==> src/rtl/mem_io_ctrl.sv <==
`timescale 1ns / 1ps
// mem_io_ctrl: decodes CPU bus requests onto a synchronous on-chip RAM and memory-mapped devices
// (LEDs, synchronized switches, halt-aware cycle timer, status), returning read data one cycle later.
module mem_io_ctrl #(
    parameter int unsigned RAM_AW = 8,
    parameter int unsigned DW     = 16
) (
    input  logic              clk,
    input  logic              reset,
    input  logic [1:0]        mem_cmd,
    input  logic [8:0]        mem_addr,
    input  logic [DW-1:0]     write_data,
    output logic [DW-1:0]     read_data,
    input  logic              halt,
    output logic [RAM_AW-1:0] ram_addr,
    output logic [DW-1:0]     ram_din,
    output logic              ram_we,
    input  logic [DW-1:0]     ram_dout,
    input  logic [7:0]        SW,
    output logic [7:0]        LEDR
);

    localparam logic [1:0] CmdRead  = 2'b01;
    localparam logic [1:0] CmdWrite = 2'b10;

    localparam logic [8:0] AddrLed    = 9'h100;
    localparam logic [8:0] AddrSw     = 9'h140;
    localparam logic [8:0] AddrTimer  = 9'h180;
    localparam logic [8:0] AddrStatus = 9'h181;

    typedef enum logic {
        StRun,
        StHalted
    } state_e;

    state_e        state_q, state_d;
    logic [7:0]    ledr_q, ledr_d;
    logic [7:0]    sw_meta_q, sw_sync_q;
    logic [DW-1:0] timer_q, timer_d;
    logic          bus_err_q, bus_err_d;
    logic          ovf_q, ovf_d;
    logic          sel_ram_q, sel_ram_d;
    logic [DW-1:0] io_q, io_d;

    logic is_rd, is_wr;
    logic hit_ram, hit_led, hit_sw, hit_tmr, hit_sts, unmapped;
    logic running, halted;
    logic err_set, ovf_set;

    assign is_rd = (mem_cmd == CmdRead);
    assign is_wr = (mem_cmd == CmdWrite);

    // RAM occupies the lower half of the 9-bit map.
    assign hit_ram  = ~mem_addr[8];
    assign hit_led  = (mem_addr == AddrLed);
    assign hit_sw   = (mem_addr == AddrSw);
    assign hit_tmr  = (mem_addr == AddrTimer);
    assign hit_sts  = (mem_addr == AddrStatus);
    assign unmapped = ~(hit_ram | hit_led | hit_sw | hit_tmr | hit_sts);

    assign running = (state_q == StRun);
    assign halted  = (state_q == StHalted);

    assign ram_addr  = mem_addr[RAM_AW-1:0];
    assign ram_din   = write_data;
    assign ram_we    = is_wr & hit_ram;
    assign LEDR      = ledr_q;
    assign read_data = sel_ram_q ? ram_dout : io_q;

    // Writes to the read-only switch port count as illegal accesses.
    assign err_set = (is_rd & unmapped) | (is_wr & (hit_sw | unmapped));

    always_comb begin
        state_d   = state_q;
        ledr_d    = ledr_q;
        timer_d   = timer_q;
        bus_err_d = bus_err_q;
        ovf_d     = ovf_q;
        sel_ram_d = sel_ram_q;
        io_d      = io_q;
        ovf_set   = 1'b0;

        unique case (state_q)
            StRun: begin
                if (halt) begin
                    state_d = StHalted;
                end else begin
                    timer_d = timer_q + DW'(1);
                    ovf_set = (timer_q == '1);
                end
            end
            StHalted: begin
                state_d = StHalted;
            end
            default: begin
                state_d = StRun;
            end
        endcase

        if (is_wr) begin
            if (hit_led) begin
                ledr_d = write_data[7:0];
            end
            if (hit_tmr) begin
                timer_d = '0;
            end
            if (hit_sts) begin
                if (write_data[2]) begin
                    bus_err_d = 1'b0;
                end
                if (write_data[3]) begin
                    ovf_d = 1'b0;
                end
            end
        end

        if (err_set) begin
            bus_err_d = 1'b1;
        end
        if (ovf_set) begin
            ovf_d = 1'b1;
        end

        if (is_rd) begin
            sel_ram_d = hit_ram;
            io_d      = '0;
            if (hit_led) begin
                io_d = {{(DW-8){1'b0}}, ledr_q};
            end else if (hit_sw) begin
                io_d = {{(DW-8){1'b0}}, sw_sync_q};
            end else if (hit_tmr) begin
                io_d = timer_q;
            end else if (hit_sts) begin
                io_d = {{(DW-4){1'b0}}, ovf_q, bus_err_q, halted, running};
            end
        end
    end

    always_ff @(posedge clk or posedge reset) begin
        if (reset) begin
            state_q   <= StRun;
            ledr_q    <= '0;
            sw_meta_q <= '0;
            sw_sync_q <= '0;
            timer_q   <= '0;
            bus_err_q <= 1'b0;
            ovf_q     <= 1'b0;
            sel_ram_q <= 1'b0;
            io_q      <= '0;
        end else begin
            state_q   <= state_d;
            ledr_q    <= ledr_d;
            sw_meta_q <= SW;
            sw_sync_q <= sw_meta_q;
            timer_q   <= timer_d;
            bus_err_q <= bus_err_d;
            ovf_q     <= ovf_d;
            sel_ram_q <= sel_ram_d;
            io_q      <= io_d;
        end
    end

endmodule
==> config.mk <==
export PLATFORM = ihp-sg13g2
export DESIGN_NAME = mem_io_ctrl
export DESIGN_NICKNAME = d
export VERILOG_FILES = /design/src/rtl/mem_io_ctrl.sv
export SDC_FILE = /design/constraint.sdc
export NUM_CORES = 1
export LEC_CHECK = 0
export ABC_AREA = 0
export BUFFER_PORTS_ARGS = -buffer_cell sg13g2_buf_2
export CAP_MARGIN = 0
export CORE_UTILIZATION = 35
export CTS_CLUSTER_DIAMETER = 120
export CTS_CLUSTER_SIZE = 5
export DETAILED_ROUTE_END_ITERATION = 8
export PLACE_DENSITY = 0.69
export SYNTH_ARGS = -nofsm -noshare
export SYNTH_HDL_FRONTEND = slang
export SYNTH_SLANG_ARGS = --single-unit
==> constraint.sdc <==
create_clock -name clk -period 2.76 [get_ports clk]
set_input_delay 0.276 -clock clk [delete_from_list [all_inputs] [get_ports clk]]
set_output_delay 0.276 -clock clk [all_outputs]
set_load 0.02 [all_outputs]
# Yosys cells after proc, flatten, opt, wreduce, memory -nomap -nowiden
# Cells that the tools add are included.
dict set report op_classes {
  add_sub_neg 1
  n_eq_ne 7
  n_mux 21
  n_bitwise 12
  reduce_logical 9
}
# operator count
set op_table {}
lappend op_table {{two-way mux 16 bit} 8}
lappend op_table {{equality test 9 bit, second input constant} 4}
lappend op_table {{adder 16 x 1 -> 16 bit, second input constant} 1}
lappend op_table {{equality test 16 bit, second input constant} 1}
lappend op_table {{nonzero test 2 bit} 6}
lappend op_table {{two-way mux 1 bit} 11}
lappend op_table {{OR 1 bit} 6}
lappend op_table {{AND reduction 3 bit} 2}
lappend op_table {{two-way mux 4 bit} 1}
lappend op_table {{AND 1 bit} 3}
lappend op_table {{NOT 1 bit} 3}
lappend op_table {{equality test 2 x 1 -> 1 bit, second input constant} 1}
lappend op_table {{equality test 2 bit, second input constant} 1}
lappend op_table {{one-hot mux 1 bit (2 select lines)} 1}
lappend op_table {{AND reduction 2 bit} 1}
dict set report word_totals {
  regBits 60
  out_inout_bits 49
  wordCells 59
}

# Longest topological paths before layout
# Gate-level depths: netlist of run 1.
dict set report logic_depth {
  depth_word 11
  depth_mapped 6
}

# Worst setup path before layout of run 1
# Ideal clock, no wire load.
dict set report synth_timing {
  path_kind {input port to flip-flop}
  startpoint {input port mem_addr[7]}
  endpoint {register timer_q[8]}
  setup_time_ns 0.119
  arrival_time_ns 0.981
  required_ns 2.641
  slack_ns 1.659
  path_stages 6
  path_cell_list {buf_8 > nor2b_2 > nand3b_1 > nor3_2 > buf_8 > nor2_1}
}
dict set report synth_between {
  elab_chain_cells 3
}
# item line_no
set synth_rtl {}
lappend synth_rtl {{from (decl)} 11} ;# input logic [8:0] mem_addr,
lappend synth_rtl {{equality test 9 bit} 57} ;# assign hit_tmr = (mem_addr == AddrTimer);
lappend synth_rtl {{two-way mux 16 bit} 104} ;# if (hit_tmr) begin
lappend synth_rtl {{two-way mux 16 bit} 100} ;# if (is_wr) begin
lappend synth_rtl {{net timer_d[8]} 39} ;# logic [DW-1:0] timer_q, timer_d;
lappend synth_rtl {{to (signal assigned)} 155} ;# timer_q <= timer_d;
lappend synth_rtl {{to (decl)} 39}
# The timed path passes the listed nets, and every way through them passes these cells.
# A chain may end at the register's enable or synchronous reset.

# Worst setup path after layout of run 1
dict set report layout_timing {
  startpoint {register sel_ram_q}
  endpoint {output port read_data[14]}
}
dict set report layout_between {
  elab_chain_cells 1
}
# item line_no
set layout_rtl {}
lappend layout_rtl {{from (decl)} 42} ;# logic sel_ram_q, sel_ram_d;
lappend layout_rtl {{from (signal assigned)} 158} ;# sel_ram_q <= sel_ram_d;
lappend layout_rtl {{two-way mux 16 bit} 68} ;# assign read_data = sel_ram_q ? ram_dout : io_q;
lappend layout_rtl {{to (decl)} 13} ;# output logic [DW-1:0] read_data,
# No other way between the ends.

==> summary by stage, run 1 <==
Outcome
The run finished, with violations left. The final reports fail on max-fanout violations.

Layout
0 antenna diodes ended up in the layout. Summing all multi-input logic gate instances after layout gives around 2000 um^2. Summing all flip-flop and latch instances after layout gives roughly 2900 um^2. The layout filler cell count is approximately 890. The area growth from synthesis to layout is 20.4%. The core occupancy in the finished layout is 0.430. The fraction of final layout cells with drive strength greater than 1 is 0.301. The net count of the finished layout is 427.

Global route
Entering global routing, the biggest net connects 17 pins. The initial antenna violation count is 0. Summed over all layers, the global routing overflow is 0. The wire length of the first global-routing pass is 15.1 mm. The number of global-route vias before repair was 2,325. The combined global-route utilization of all metal layers is 0.0560.

STA
The summed negative setup slack over all endpoints is 0 ns. Of the available clock period, the critical path in the final layout requires 0.572. The max-slew violation count is 0. The total count of hold-check failures in the final report is 0. The max-fanout violation count is 1. The achievable clock frequency is around 630 MHz. The measured slew at the worst slew-check pin is 0.479 ns. Setup repair after global routing left no endpoint under its margin.

The total setup violations reported at the end of the flow is 0. Measured against its own limit, the worst slew margin works out to 0.809. The minimum clock period is about 1.6 ns. For the final database, setup skew stands at 0.00581 ns.

CTS
The number of clock buffers inserted by TritonCTS is 17. The maximum buffer depth of the clock tree is 2. The H-tree generated during clock tree synthesis spans 4 levels. The clock tree from TritonCTS is built.

The clock latency on the worst-skew pair is between 0.3 and 0.4 ns. The register clock-pin slew on the reported worst setup and hold paths is approximately 0.030 ns. The number of setup buffers added after CTS is 0.

The number of buffers inserted for hold repair after clock tree synthesis is 0. The sink count of the clock tree is 60. The total of cells resized after clock tree synthesis is 0. Clock tree synthesis selected as its root buffer the cell sg13g2_buf_4.

Logic synthesis
The share of the synthesized area in the top cell type is 0.556. In this run the mean area of a mapped cell was 19.0 um^2. The synthesized design spends more area on one cell type than any other, namely sg13g2_dfrbpq_1.

For this run, the number of Yosys warnings is 1. The cell area after synthesis is 5290 um^2. The sequential fraction of the synthesis area is 0.556. In this run, synthesis produced a sequential element count of 60. The number of different library cells used by synthesis comes to 31. The number of cells produced by synthesis is 279. Yosys attributes the largest share of cell area to sg13g2_dfrbpq_1, sg13g2_mux2_1, sg13g2_buf_1. The net count after synthesis is 333. Among all flip-flop cells after synthesis, the most frequent one is sg13g2_dfrbpq_1.

Job
Max-cap violations in this run came to 0.

Die
The row count is 32. The chip height is about 160 um. The die extent in x is 158 um. The placeable core area is between 10,000 and 15,000 um^2.

The floorplan step defined a die boundary enclosing 24,900 um^2. The total number of tap cells is 0. The initial utilization of the core area, before any placement, comes to 0.357. The I/O pin total is 103.

Worst setup path
The maximum fanout encountered on the critical timing path is 8. The element type at the critical path end is an output port. Walking the worst path, the cells encountered are buf_1 -> buf_1 -> mux2_1 -> buf_2. The critical path required time is between 2 and 2.5 ns. The most numerous cell type found on the critical path is sg13g2_buf_1. The worst setup path is of the reg2out kind. The largest single stage delay on the critical path is around 0.24 ns. The launching element type of the critical path is a flop.

The worst path arrival time is between 1 and 1.5 ns. Among all stages on the critical path, the largest delay is contributed by sg13g2_buf_1.

Min path
The worst hold path class is in2reg.

Route
The total via count in the routed design is 2,144. The count of nets left with antenna violations once routing finished came out at 0. Dividing the detail-routed via count by the number of cells gives 5.72. Dividing the detail-routed wire length by the instance count gives 26.1 um. The Metal3 wire length is 4.51 mm. After detailed routing, the total wire length is 9.79 mm. For this run, the detailed router's first-pass iteration total came to 4. After detailed routing, the number of remaining DRC violations is 0.

The Metal2 routed wirelength after detailed routing is approximately 5.1 mm. In the detailed route, the total length drawn on Metal4 is roughly 210 um. The violation count after the first detailed-routing iteration is 108.

Power
The power density over the cells is 317 nW/um^2. Across the VDD grid, the largest voltage drop is roughly 0.0033 V. In this run the static leakage power is 564 nW.

Place
The weighted congestion at the end of routability-driven global placement is 0.537. The HPWL after detailed placement is 8.04 mm. The quantity of I/O buffers inserted on ports is 86.
==> cell families (layout without fill, tap and decap cells) <==
group / count (synthesis) / in the layout / share of synthesized area
mux: 32 / 32 / 0.111
compound gates: 34 / 34 / 0.0638
flops: 60 / 60 / 0.556
simple gates: 95 / 95 / 0.168
xor+xnor: 10 / 10 / 0.0275
buf+inv: 48 / 144 / 0.0731
==> cells in the mapped netlist (5+ instances only) <==
library cell and instances:
sg13g2_nand2_1 24, sg13g2_buf_1 28, sg13g2_o21ai_1 22, sg13g2_inv_1 13, sg13g2_a21oi_1 6, sg13g2_and2_1 6, sg13g2_nand4_1 15, sg13g2_nand3_1 12
sg13g2_xor2_1 5, sg13g2_dfrbpq_1 60, sg13g2_mux2_1 28, sg13g2_nor2_1 13, sg13g2_xnor2_1 5
==> cell usage in the layout (no fill, tap or decap), drive strengths merged <==
cell	Yosys	final
nor4	2	2
xnor2	5	5
nand4	15	15
and4	3	3
nand2b	4	4
dlygate4sd3	0	3
nor2b	4	4
inv	13	17
xor2	5	5
dfrbpq	60	60
nand3	12	12
a21o	2	2
mux2	32	32
and2	6	6
o21ai	22	22
nand2	24	24
nor3	5	5
a221oi	4	4
nand3b	3	3
nor2	15	15
a21oi	6	6
and3	2	2
buf	35	124
==> worst max-delay path, delay by kind of cell, from the launching register on <==
kind | cells | cell delay, ns
DFF | 1 | 0.23
muxes | 1 | 0.21
buffers and inverters | 3 | 0.54
==> report_power, final <==
part	total (mW)	internal (mW)	switching (mW)
Clock	0.676	0.440	0.236
Combinational	0.142	0.0701	0.0723
Sequential	1.20	1.19	0.0120
==> routing by layer <==
layer / GRT usage / share of wire / up-vias
Metal5: 0 / 0 / -
Metal4: 0.000184 / 0.021 / 0
Metal3: 0.0930 / 0.46 / 33
Metal2: 0.135 / 0.52 / 927
Metal1: - / - / 1184
==> through the flow <==
step | instances | hold WS [ns] | power (mW) | setup WS [ns] | cell area (um^2)
floorplan | 279 | 0.184 | 1.30 | 1.22 | 5290
global placement | 351 | 0.184 | 1.35 | 1.15 | 5900
detailed placement | 351 | 0.184 | 1.35 | 1.08 | 5900
CTS | 372 | 0.0196 | 2.03 | 1.15 | 6320
global route | 375 | 0.00201 | 2.08 | 1.03 | 6370
finish | 375 | 0.0374 | 2.02 | 1.18 | 6370
==> registers in the layout, summed over array words and instances (netlist names) <==
register and cells:
LEDR 8, bus_err_q 1, halted 1, io_q 16, ovf_q 1, sel_ram_q 1
sw_meta_q 8, sw_sync_q 8, timer_q 16
==> worst paths after layout <==
kind                                   startpoint                endpoint  cells past startpoint  slack (ns)
max                         sel_ram_q$_DFFE_PP0P_           read_data[14]                      4        1.18
min                                         SW[3]  sw_meta_q[3]$_DFF_PP0_                      1        0.04
max reg2reg                  timer_q[0]$_DFF_PP0_       ovf_q$_DFFE_PP0P_                      4        1.47
min reg2reg                sw_meta_q[6]$_DFF_PP0_  sw_sync_q[6]$_DFF_PP0_                      0        0.19
max in group asynchronous                   reset     io_q[9]$_DFFE_PP0P_                      5        1.75
min in group asynchronous                   reset  sw_meta_q[3]$_DFF_PP0_                      2        0.23
==> final cells by class <==
type                            instances  share of cell area
Clock buffer                           17              0.0616
Timing Repair Buffer                  110               0.154
Sequential cell                        60               0.462
Inverter                               13              0.0111
Clock inverter                          4             0.00342
Multi-Input combinational cell        171               0.308
No activity file was read; power rests on OpenSTA's default activity.
==> inputs of run 2 (changes only) <==
clock period = 1.5 ns   (was 2.76 ns; I/O delays follow)
==> run 2 against run 1 <==
The flow still finishes with violations (max-fanout violations). Sequential share of layout area shrank 1.0 points. Sequential power is 83% higher. Design area grew 2.2%. Hold slack worse by 0.012 ns. First-iteration DRC count down 3.7%. Combinational power grew 94%. Clock-buffer cell count did not move. Setup slack got worse by 1.0 ns. Clock skew down 0.0025 ns. Largest cell class unchanged. Largest power group unchanged.
==> summary by stage, run 2 (synthesis results as in run 1) <==
CTS
The number of clock buffers inserted by TritonCTS came to 17 (unchanged). The clock latency on the worst-skew pair was 0.33 ns (about the same). The clock tree from TritonCTS is built (unchanged). The register clock-pin slew on the reported worst setup and hold paths was 0.03 ns (about the same). The sink count of the clock tree came to 60 (unchanged). The H-tree level count came to 4 (unchanged).

The maximum buffer depth of the clock tree is 2 (unchanged). The number of setup buffers added after CTS is 0 (unchanged). The clock root buffer is sg13g2_buf_4 (unchanged). The total of cells resized after clock tree synthesis came to 0 (unchanged). The number of buffers inserted for hold repair after clock tree synthesis is 9 (was 0).

Layout
The synthesis-to-layout area growth is 23.1% (was 20.4%). The area of all sequential standard cells came to 2940 um^2 (unchanged). Commonest non-fill, non-tap cells in the layout: sg13g2_buf_2, sg13g2_dfrbpq_1, sg13g2_mux2_1 (unchanged). The fraction of final layout cells with drive strength greater than 1 is 0.299 (was 0.301). The most common cell after layout, fill and taps aside is sg13g2_buf_2 (unchanged). The net count of the finished layout is 436 (was 427). The core occupancy in the finished layout is 0.440 (was 0.430).

The layout filler cell count is 871 (was 892). The total area of multi-input combinational cells came to 1960 um^2 (unchanged). The diode insertion count for antenna repair is 0 (unchanged). Largest registers: io_q: 16 flops, timer_q: 16 flops (unchanged).

STA
The total count of hold-check failures in the final report is 0 (unchanged). The worst clock skew on the final layout is 0.00330 ns (was 0.00581 ns). The worst path needs ~1.3 ns of the cycle, external delays included.

The summed negative setup slack over all endpoints came to 0 ns (unchanged). The max-fanout violation count is 1 (unchanged). Unrepaired setup endpoints after global routing: no (unchanged). The worst hold slack is 0.0252 ns (was 0.0374 ns).

The max-slew violation count is 0 (unchanged). The measured slew at the worst slew-check pin is 0.444 ns (was 0.479 ns). The relative slew slack is 0.823 (was 0.809). Static timing analysis puts the maximum clock frequency at roughly 760 MHz. The total setup violations reported at the end of the flow is 0 (unchanged). The post-route fraction of the period consumed by the critical path is 0.876.

Route
The post-detailed-route count of antenna-violating nets is 0 (unchanged). The post-detailed-routing wire length is 10.1 mm (was 9.79 mm). The post-detailed-route DRC marker count came to 0 (unchanged). The vias per cell is 5.73 (was 5.72). The total via count in the routed design came to 2,201 (was 2,144).

The first-pass iteration count of the detailed router is 4 (unchanged). The detailed-route wire length per cell is 26.4 um (was 26.1 um). The violation count after the first detailed-routing iteration is 104 (was 108).

Power
The reported net switching power is 0.619 mW (was 0.320 mW). The reported leakage power is 562 nW (was 564 nW). The fraction of power spent switching nets is 0.165 (was 0.159).

The worst supply voltage drop on vdd is 0.00843 V (was 0.00329 V). The internal power contribution is 3.13 mW (was 1.69 mW). The power consumption was 3.75 mW (was 2.02 mW).

The power density over the cells is 576 nW/um^2 (was 317 nW/um^2). The power share of the combinational group came to 0.074 (was 0.071). The portion of total power attributed to sequential cells is 0.588 (was 0.594). The fraction of power consumed by the clock network is 0.339 (was 0.335).

Worst setup path
The critical path required time is 1.71 ns (was 2.48 ns). The launching element type of the critical path was an input pin (was flop). The maximum fanout encountered on the critical timing path is 8 (unchanged). The type of the worst setup path was in2reg (was reg2out). The worst path arrival time came to 1.52 ns (was 1.30 ns). The cell count of the worst reg-to-reg path is 4 (unchanged). The element type at the critical path end is a flop (was output port).

Global route
The wire length of the first global-routing pass is 15.7 mm (was 15.1 mm). The number of global-route vias before repair was 2,392 (was 2,325). The overall overflow remaining after global route was 0 (unchanged).

The combined global-route utilization of all metal layers came to 0.0576 (was 0.0560). The maximum number of pins on one net before global-route repair is 17 (unchanged). The initial antenna violation count was 0 (unchanged).

Die
The area enclosed by the die boundary is 24,900 um^2 (unchanged). The chip height is 158 um (unchanged). The starting utilization of the core area is 0.357 (unchanged). The die extent in x was 158 um (unchanged). The row count was 32 (unchanged). The placeable core area is 14,800 um^2 (unchanged). The I/O pin total is 103 (unchanged).

The total number of tap cells came to 0 (unchanged).

Min path
The worst hold path stage count came to 2 (was 1). The worst hold path class is in2reg (unchanged).

Place
The weighted congestion at the end of routability-driven global placement is 0.564 (was 0.537). The quantity of I/O buffers inserted on ports is 86 (unchanged). The HPWL after detailed placement is 8.11 mm (was 8.04 mm).

Outcome
Violations in the final reports: max-fanout violations (unchanged). Status: finished with violations (unchanged).

Job
The total of max-cap violations was 0 (unchanged).
==> run 2: cell types whose count changed in the layout (fill, tap and decap cells not counted), sizes merged <==
cell	change
dlygate4sd3	+8
buf	+1
==> run 2: cell type report <==
type                    count  share of cell area
clock inverters             4             0.00335
clock buffers              17              0.0602
repair buffers            119               0.173
flip-flops and latches     60               0.452
multi-input cells         171               0.301
inverters                  13              0.0109
==> run 2: critical path, stage by stage <==
cell and delay (ns):
sg13g2_dlygate4sd3_1 0.35, sg13g2_buf_2 0.10, sg13g2_nand2b_1 0.10, sg13g2_nor2b_1 0.17, sg13g2_nand3_1 0.43, sg13g2_mux2_1 0.22
==> run 2: power groups by stage <==
stage	Sequential (mW)	Combinational, mW	Clock [mW]
floorplan	2.22	0.172	0
CTS	2.20	0.277	1.30
global route	2.21	0.299	1.38
global placement	2.22	0.258	0
finish	2.20	0.276	1.27
detailed placement	2.22	0.262	0
==> run 2: per-stage QoR <==
step / area (um^2) / cells / setup WS, ns
5_1_grt: 6510 / 384 / 0.0990
3_3_place_gp: 5910 / 352 / 0.106
2_1_floorplan: 5290 / 279 / 0.0895
3_5_place_dp: 5910 / 352 / 0.0914
4_1_cts: 6480 / 382 / 0.205
6_report: 6510 / 384 / 0.186
==> run 2: worst paths after layout <==
path / startpoint / endpoint / slack (ns)
min in group asynchronous: reset / sw_meta_q[1]$_DFF_PP0_ / 0.10
min: write_data[6] / LEDR[6]$_DFFE_PP0P_ / 0.03
max in group asynchronous: reset / LEDR[5]$_DFFE_PP0P_ / 0.88
max reg2reg: timer_q[0]$_DFF_PP0_ / timer_q[11]$_DFF_PP0_ / 0.32
min reg2reg: sw_meta_q[3]$_DFF_PP0_ / sw_sync_q[3]$_DFF_PP0_ / 0.19
max: mem_addr[8] / LEDR[5]$_DFFE_PP0P_ / 0.19
==> run 2: routing by layer <==
metal / vias up / wire length (um) / part of all wire / global-route usage
Metal1: 1206 / - / - / -
Metal2: 985 / 5510 / 0.54 / 0.143
Metal3: 10 / 4590 / 0.45 / 0.0922
Metal4: 0 / 45 / 0.0044 / 0.000184
Metal5: - / 0 / 0 / 0
==> inputs of run 3 (changes only) <==
BUFFER_PORTS_ARGS = not set   (was -buffer_cell sg13g2_buf_2)
DONT_BUFFER_PORTS = 1   (was not set)
PLACE_DENSITY = 0.61   (was 0.69)
==> run 3 against run 2 <==
The run still ends with max-fanout violations unresolved. Clock-buffer cell count stayed put. Utilization is 4.3 points lower. Largest power group unchanged. Critical path type is now reg2reg. Combinational power is 32% lower.
==> summary by stage, run 3 (synthesis results as in run 1) <==
Route
The violation count after the first detailed-routing iteration is 92 (was 104). The Metal2 routed wirelength after detailed routing is 4.81 mm (was 5.51 mm). The post-detailed-route DRC marker count is 0 (unchanged). The first-pass iteration count of the detailed router was 4 (unchanged). The post-detailed-route count of antenna-violating nets is 0 (unchanged). The total via count in the routed design is 1,988 (was 2,201). The detailed-route wire length per cell is 29.8 um (was 26.4 um). The wire length on Metal4 was 152 um (was 45 um). The post-detailed-routing wire length is 9.19 mm (was 10.1 mm).

The top routing layer in use is Metal5 (was Metal4). The Metal3 wire length is 4.19 mm (was 4.59 mm). The vias per cell was 6.45 (was 5.73).

Worst setup path
The launching element type of the critical path was a flop (was input pin). The critical path required time is 1.70 ns (was 1.71 ns). The worst path arrival time came to 1.39 ns (was 1.52 ns). The type of the worst setup path is reg2reg (was in2reg). The element type at the critical path end is a flop (unchanged). The maximum fanout encountered on the critical timing path was 8 (unchanged).

The worst setup slack for register-to-register paths is 0.32 ns (about the same).

Die
The total number of tap cells is 0 (unchanged). The row count came to 32 (unchanged). The I/O pin total was 103 (unchanged).

The chip height is 158 um (unchanged). The area enclosed by the die boundary came to 24,900 um^2 (unchanged). The placeable core area is 14,800 um^2 (unchanged).

The die extent in x is 158 um (unchanged). The starting utilization of the core area came to 0.357 (unchanged).

CTS
The clock root buffer is sg13g2_buf_4 (unchanged). The sink count of the clock tree is 60 (unchanged). The clock latency on the worst-skew pair is 0.33 ns (about the same).

The maximum buffer depth of the clock tree is 2 (unchanged). The H-tree level count is 4 (unchanged). The register clock-pin slew on the reported worst setup and hold paths is 0.03 ns (about the same).

The total of cells resized after clock tree synthesis is 0 (unchanged). The number of clock buffers inserted by TritonCTS is 17 (unchanged). The clock tree from TritonCTS is built (unchanged). The number of setup buffers added after CTS is 0 (unchanged).

Global route
The maximum number of pins on one net before global-route repair is 17 (unchanged). The number of global-route vias before repair came to 2,145 (was 2,392). The initial antenna violation count was 0 (unchanged). The overall overflow remaining after global route is 0 (unchanged). The combined global-route utilization of all metal layers is 0.0534 (was 0.0576).

The wire length of the first global-routing pass was 14.5 mm (was 15.7 mm).

Outcome
Violations in the final reports: max-fanout violations (unchanged). Status: finished with violations (unchanged).

STA
The worst clock skew on the final layout is 0.00429 ns (was 0.00330 ns). The max-fanout violation count is 1 (unchanged). The total setup violations reported at the end of the flow is 0 (unchanged). The minimum clock period came to 1.18 ns (was 1.31 ns).

The total count of hold-check failures in the final report is 0 (unchanged). The post-route fraction of the period consumed by the critical path was 0.789 (was 0.876). Unrepaired setup endpoints after global routing: no (unchanged). The setup slack of the critical path after layout is 0.317 ns (was 0.186 ns). The summed negative setup slack over all endpoints is 0 ns (unchanged). The measured slew at the worst slew-check pin is 0.252 ns (was 0.444 ns). The max-slew violation count is 0 (unchanged). The achievable clock frequency was 845 MHz (was 761 MHz). The relative slew slack was 0.899 (was 0.823).

Layout
The fraction of final layout cells with drive strength greater than 1 came to 0.0877 (was 0.299). The diode insertion count for antenna repair is 0 (unchanged). Largest registers: io_q: 16 flops, timer_q: 16 flops (unchanged). The area of all sequential standard cells is 2940 um^2 (unchanged). The most common cell after layout, fill and taps aside was sg13g2_dfrbpq_1 (was sg13g2_buf_2). The synthesis-to-layout area growth came to 11.0% (was 23.1%). The net count of the finished layout came to 360 (was 436). Commonest non-fill, non-tap cells in the layout: sg13g2_dfrbpq_1, sg13g2_mux2_1, sg13g2_nand2_1, sg13g2_buf_1, sg13g2_o21ai_1 (was sg13g2_buf_2, sg13g2_dfrbpq_1, sg13g2_mux2_1).

The total area of multi-input combinational cells is 1960 um^2 (unchanged). The layout filler cell count is 904 (was 871).

Place
The HPWL after detailed placement is 7.17 mm (was 8.11 mm). The quantity of I/O buffers inserted on ports is 0 (was 86). The weighted congestion at the end of routability-driven global placement is 0.504 (was 0.564).

The post-placement setup slack is 0.319 ns (was 0.0914 ns).

Job
The total of max-cap violations is 0 (unchanged).

Power
The worst supply voltage drop on vdd is 0.00864 V (was 0.00843 V). The reported leakage power came to 593 nW (was 562 nW). The power density over the cells is 622 nW/um^2 (was 576 nW/um^2).

Min path
The worst hold path class is in2reg (unchanged).
[run 3: cell count changes in the layout (fill, tap and decap cells not counted)]
cell                  before  now
sg13g2_buf_2              88    0
sg13g2_buf_1              20   24
sg13g2_dlygate4sd3_1      11   19
[run 3: repair_timing]
action | CTS | global route
setup endpoints to repair | 0 | 0
endpoints found under the hold margin | 22 | 0
hold buffers | 19 | 0
[run 3: through the flow]
stage / cell area (um^2) / hold WS [ns] / cells / util / power (mW)
floorplan: 5290 / 0.182 / 279 / - / 2.39
global placement: 5150 / 0.182 / 268 / 0.348 / 2.38
detailed placement: 5150 / 0.182 / 268 / 0.348 / 2.38
CTS: 5870 / 0.00119 / 308 / 0.396 / 3.67
global route: 5870 / 0.00116 / 308 / 0.396 / 3.77
finish: 5870 / 0.0116 / 308 / 0.396 / 3.65
[run 3: final cells by class]
class	count	area share
clock buffer	17	0.0668
sequential	60	0.501
timing repair buffer	43	0.0825
multi-input combinational	171	0.334
inverter	13	0.0121
clock inverter	4	0.00371
[run 3: path summary, 6_finish.rpt]
check / end / cells after the start / from
max in group asynchronous: timer_q[14]$_DFF_PP0_ / 3 / reset
setup / recovery: timer_q[14]$_DFF_PP0_ / 4 / timer_q[0]$_DFF_PP0_
hold reg to reg: sw_sync_q[0]$_DFF_PP0_ / 0 / sw_meta_q[0]$_DFF_PP0_
min in group asynchronous: sw_meta_q[2]$_DFF_PP0_ / 1 / reset
hold / removal: ovf_q$_DFFE_PP0P_ / 2 / write_data[3]
setup reg to reg: timer_q[14]$_DFF_PP0_ / 4 / timer_q[0]$_DFF_PP0_
[run 3: critical path: stages (launching register included)]
cell and delay, ns:
sg13g2_dfrbpq_1 0.25, sg13g2_and4_1 0.24, sg13g2_and4_1 0.29, sg13g2_nand4_1 0.17, sg13g2_a21oi_1 0.11
[run 3: power by group]
part	switching [mW]	internal (mW)
combinational	0.0939	0.0939
clock	0.450	0.810
sequential	0.0224	2.18
[run 3: layer usage]
layer	GRT usage	vias to the layer above
Metal5	0	-
Metal4	0.00147	5
Metal3	0.0871	33
Metal2	0.130	899
Metal1	-	1051
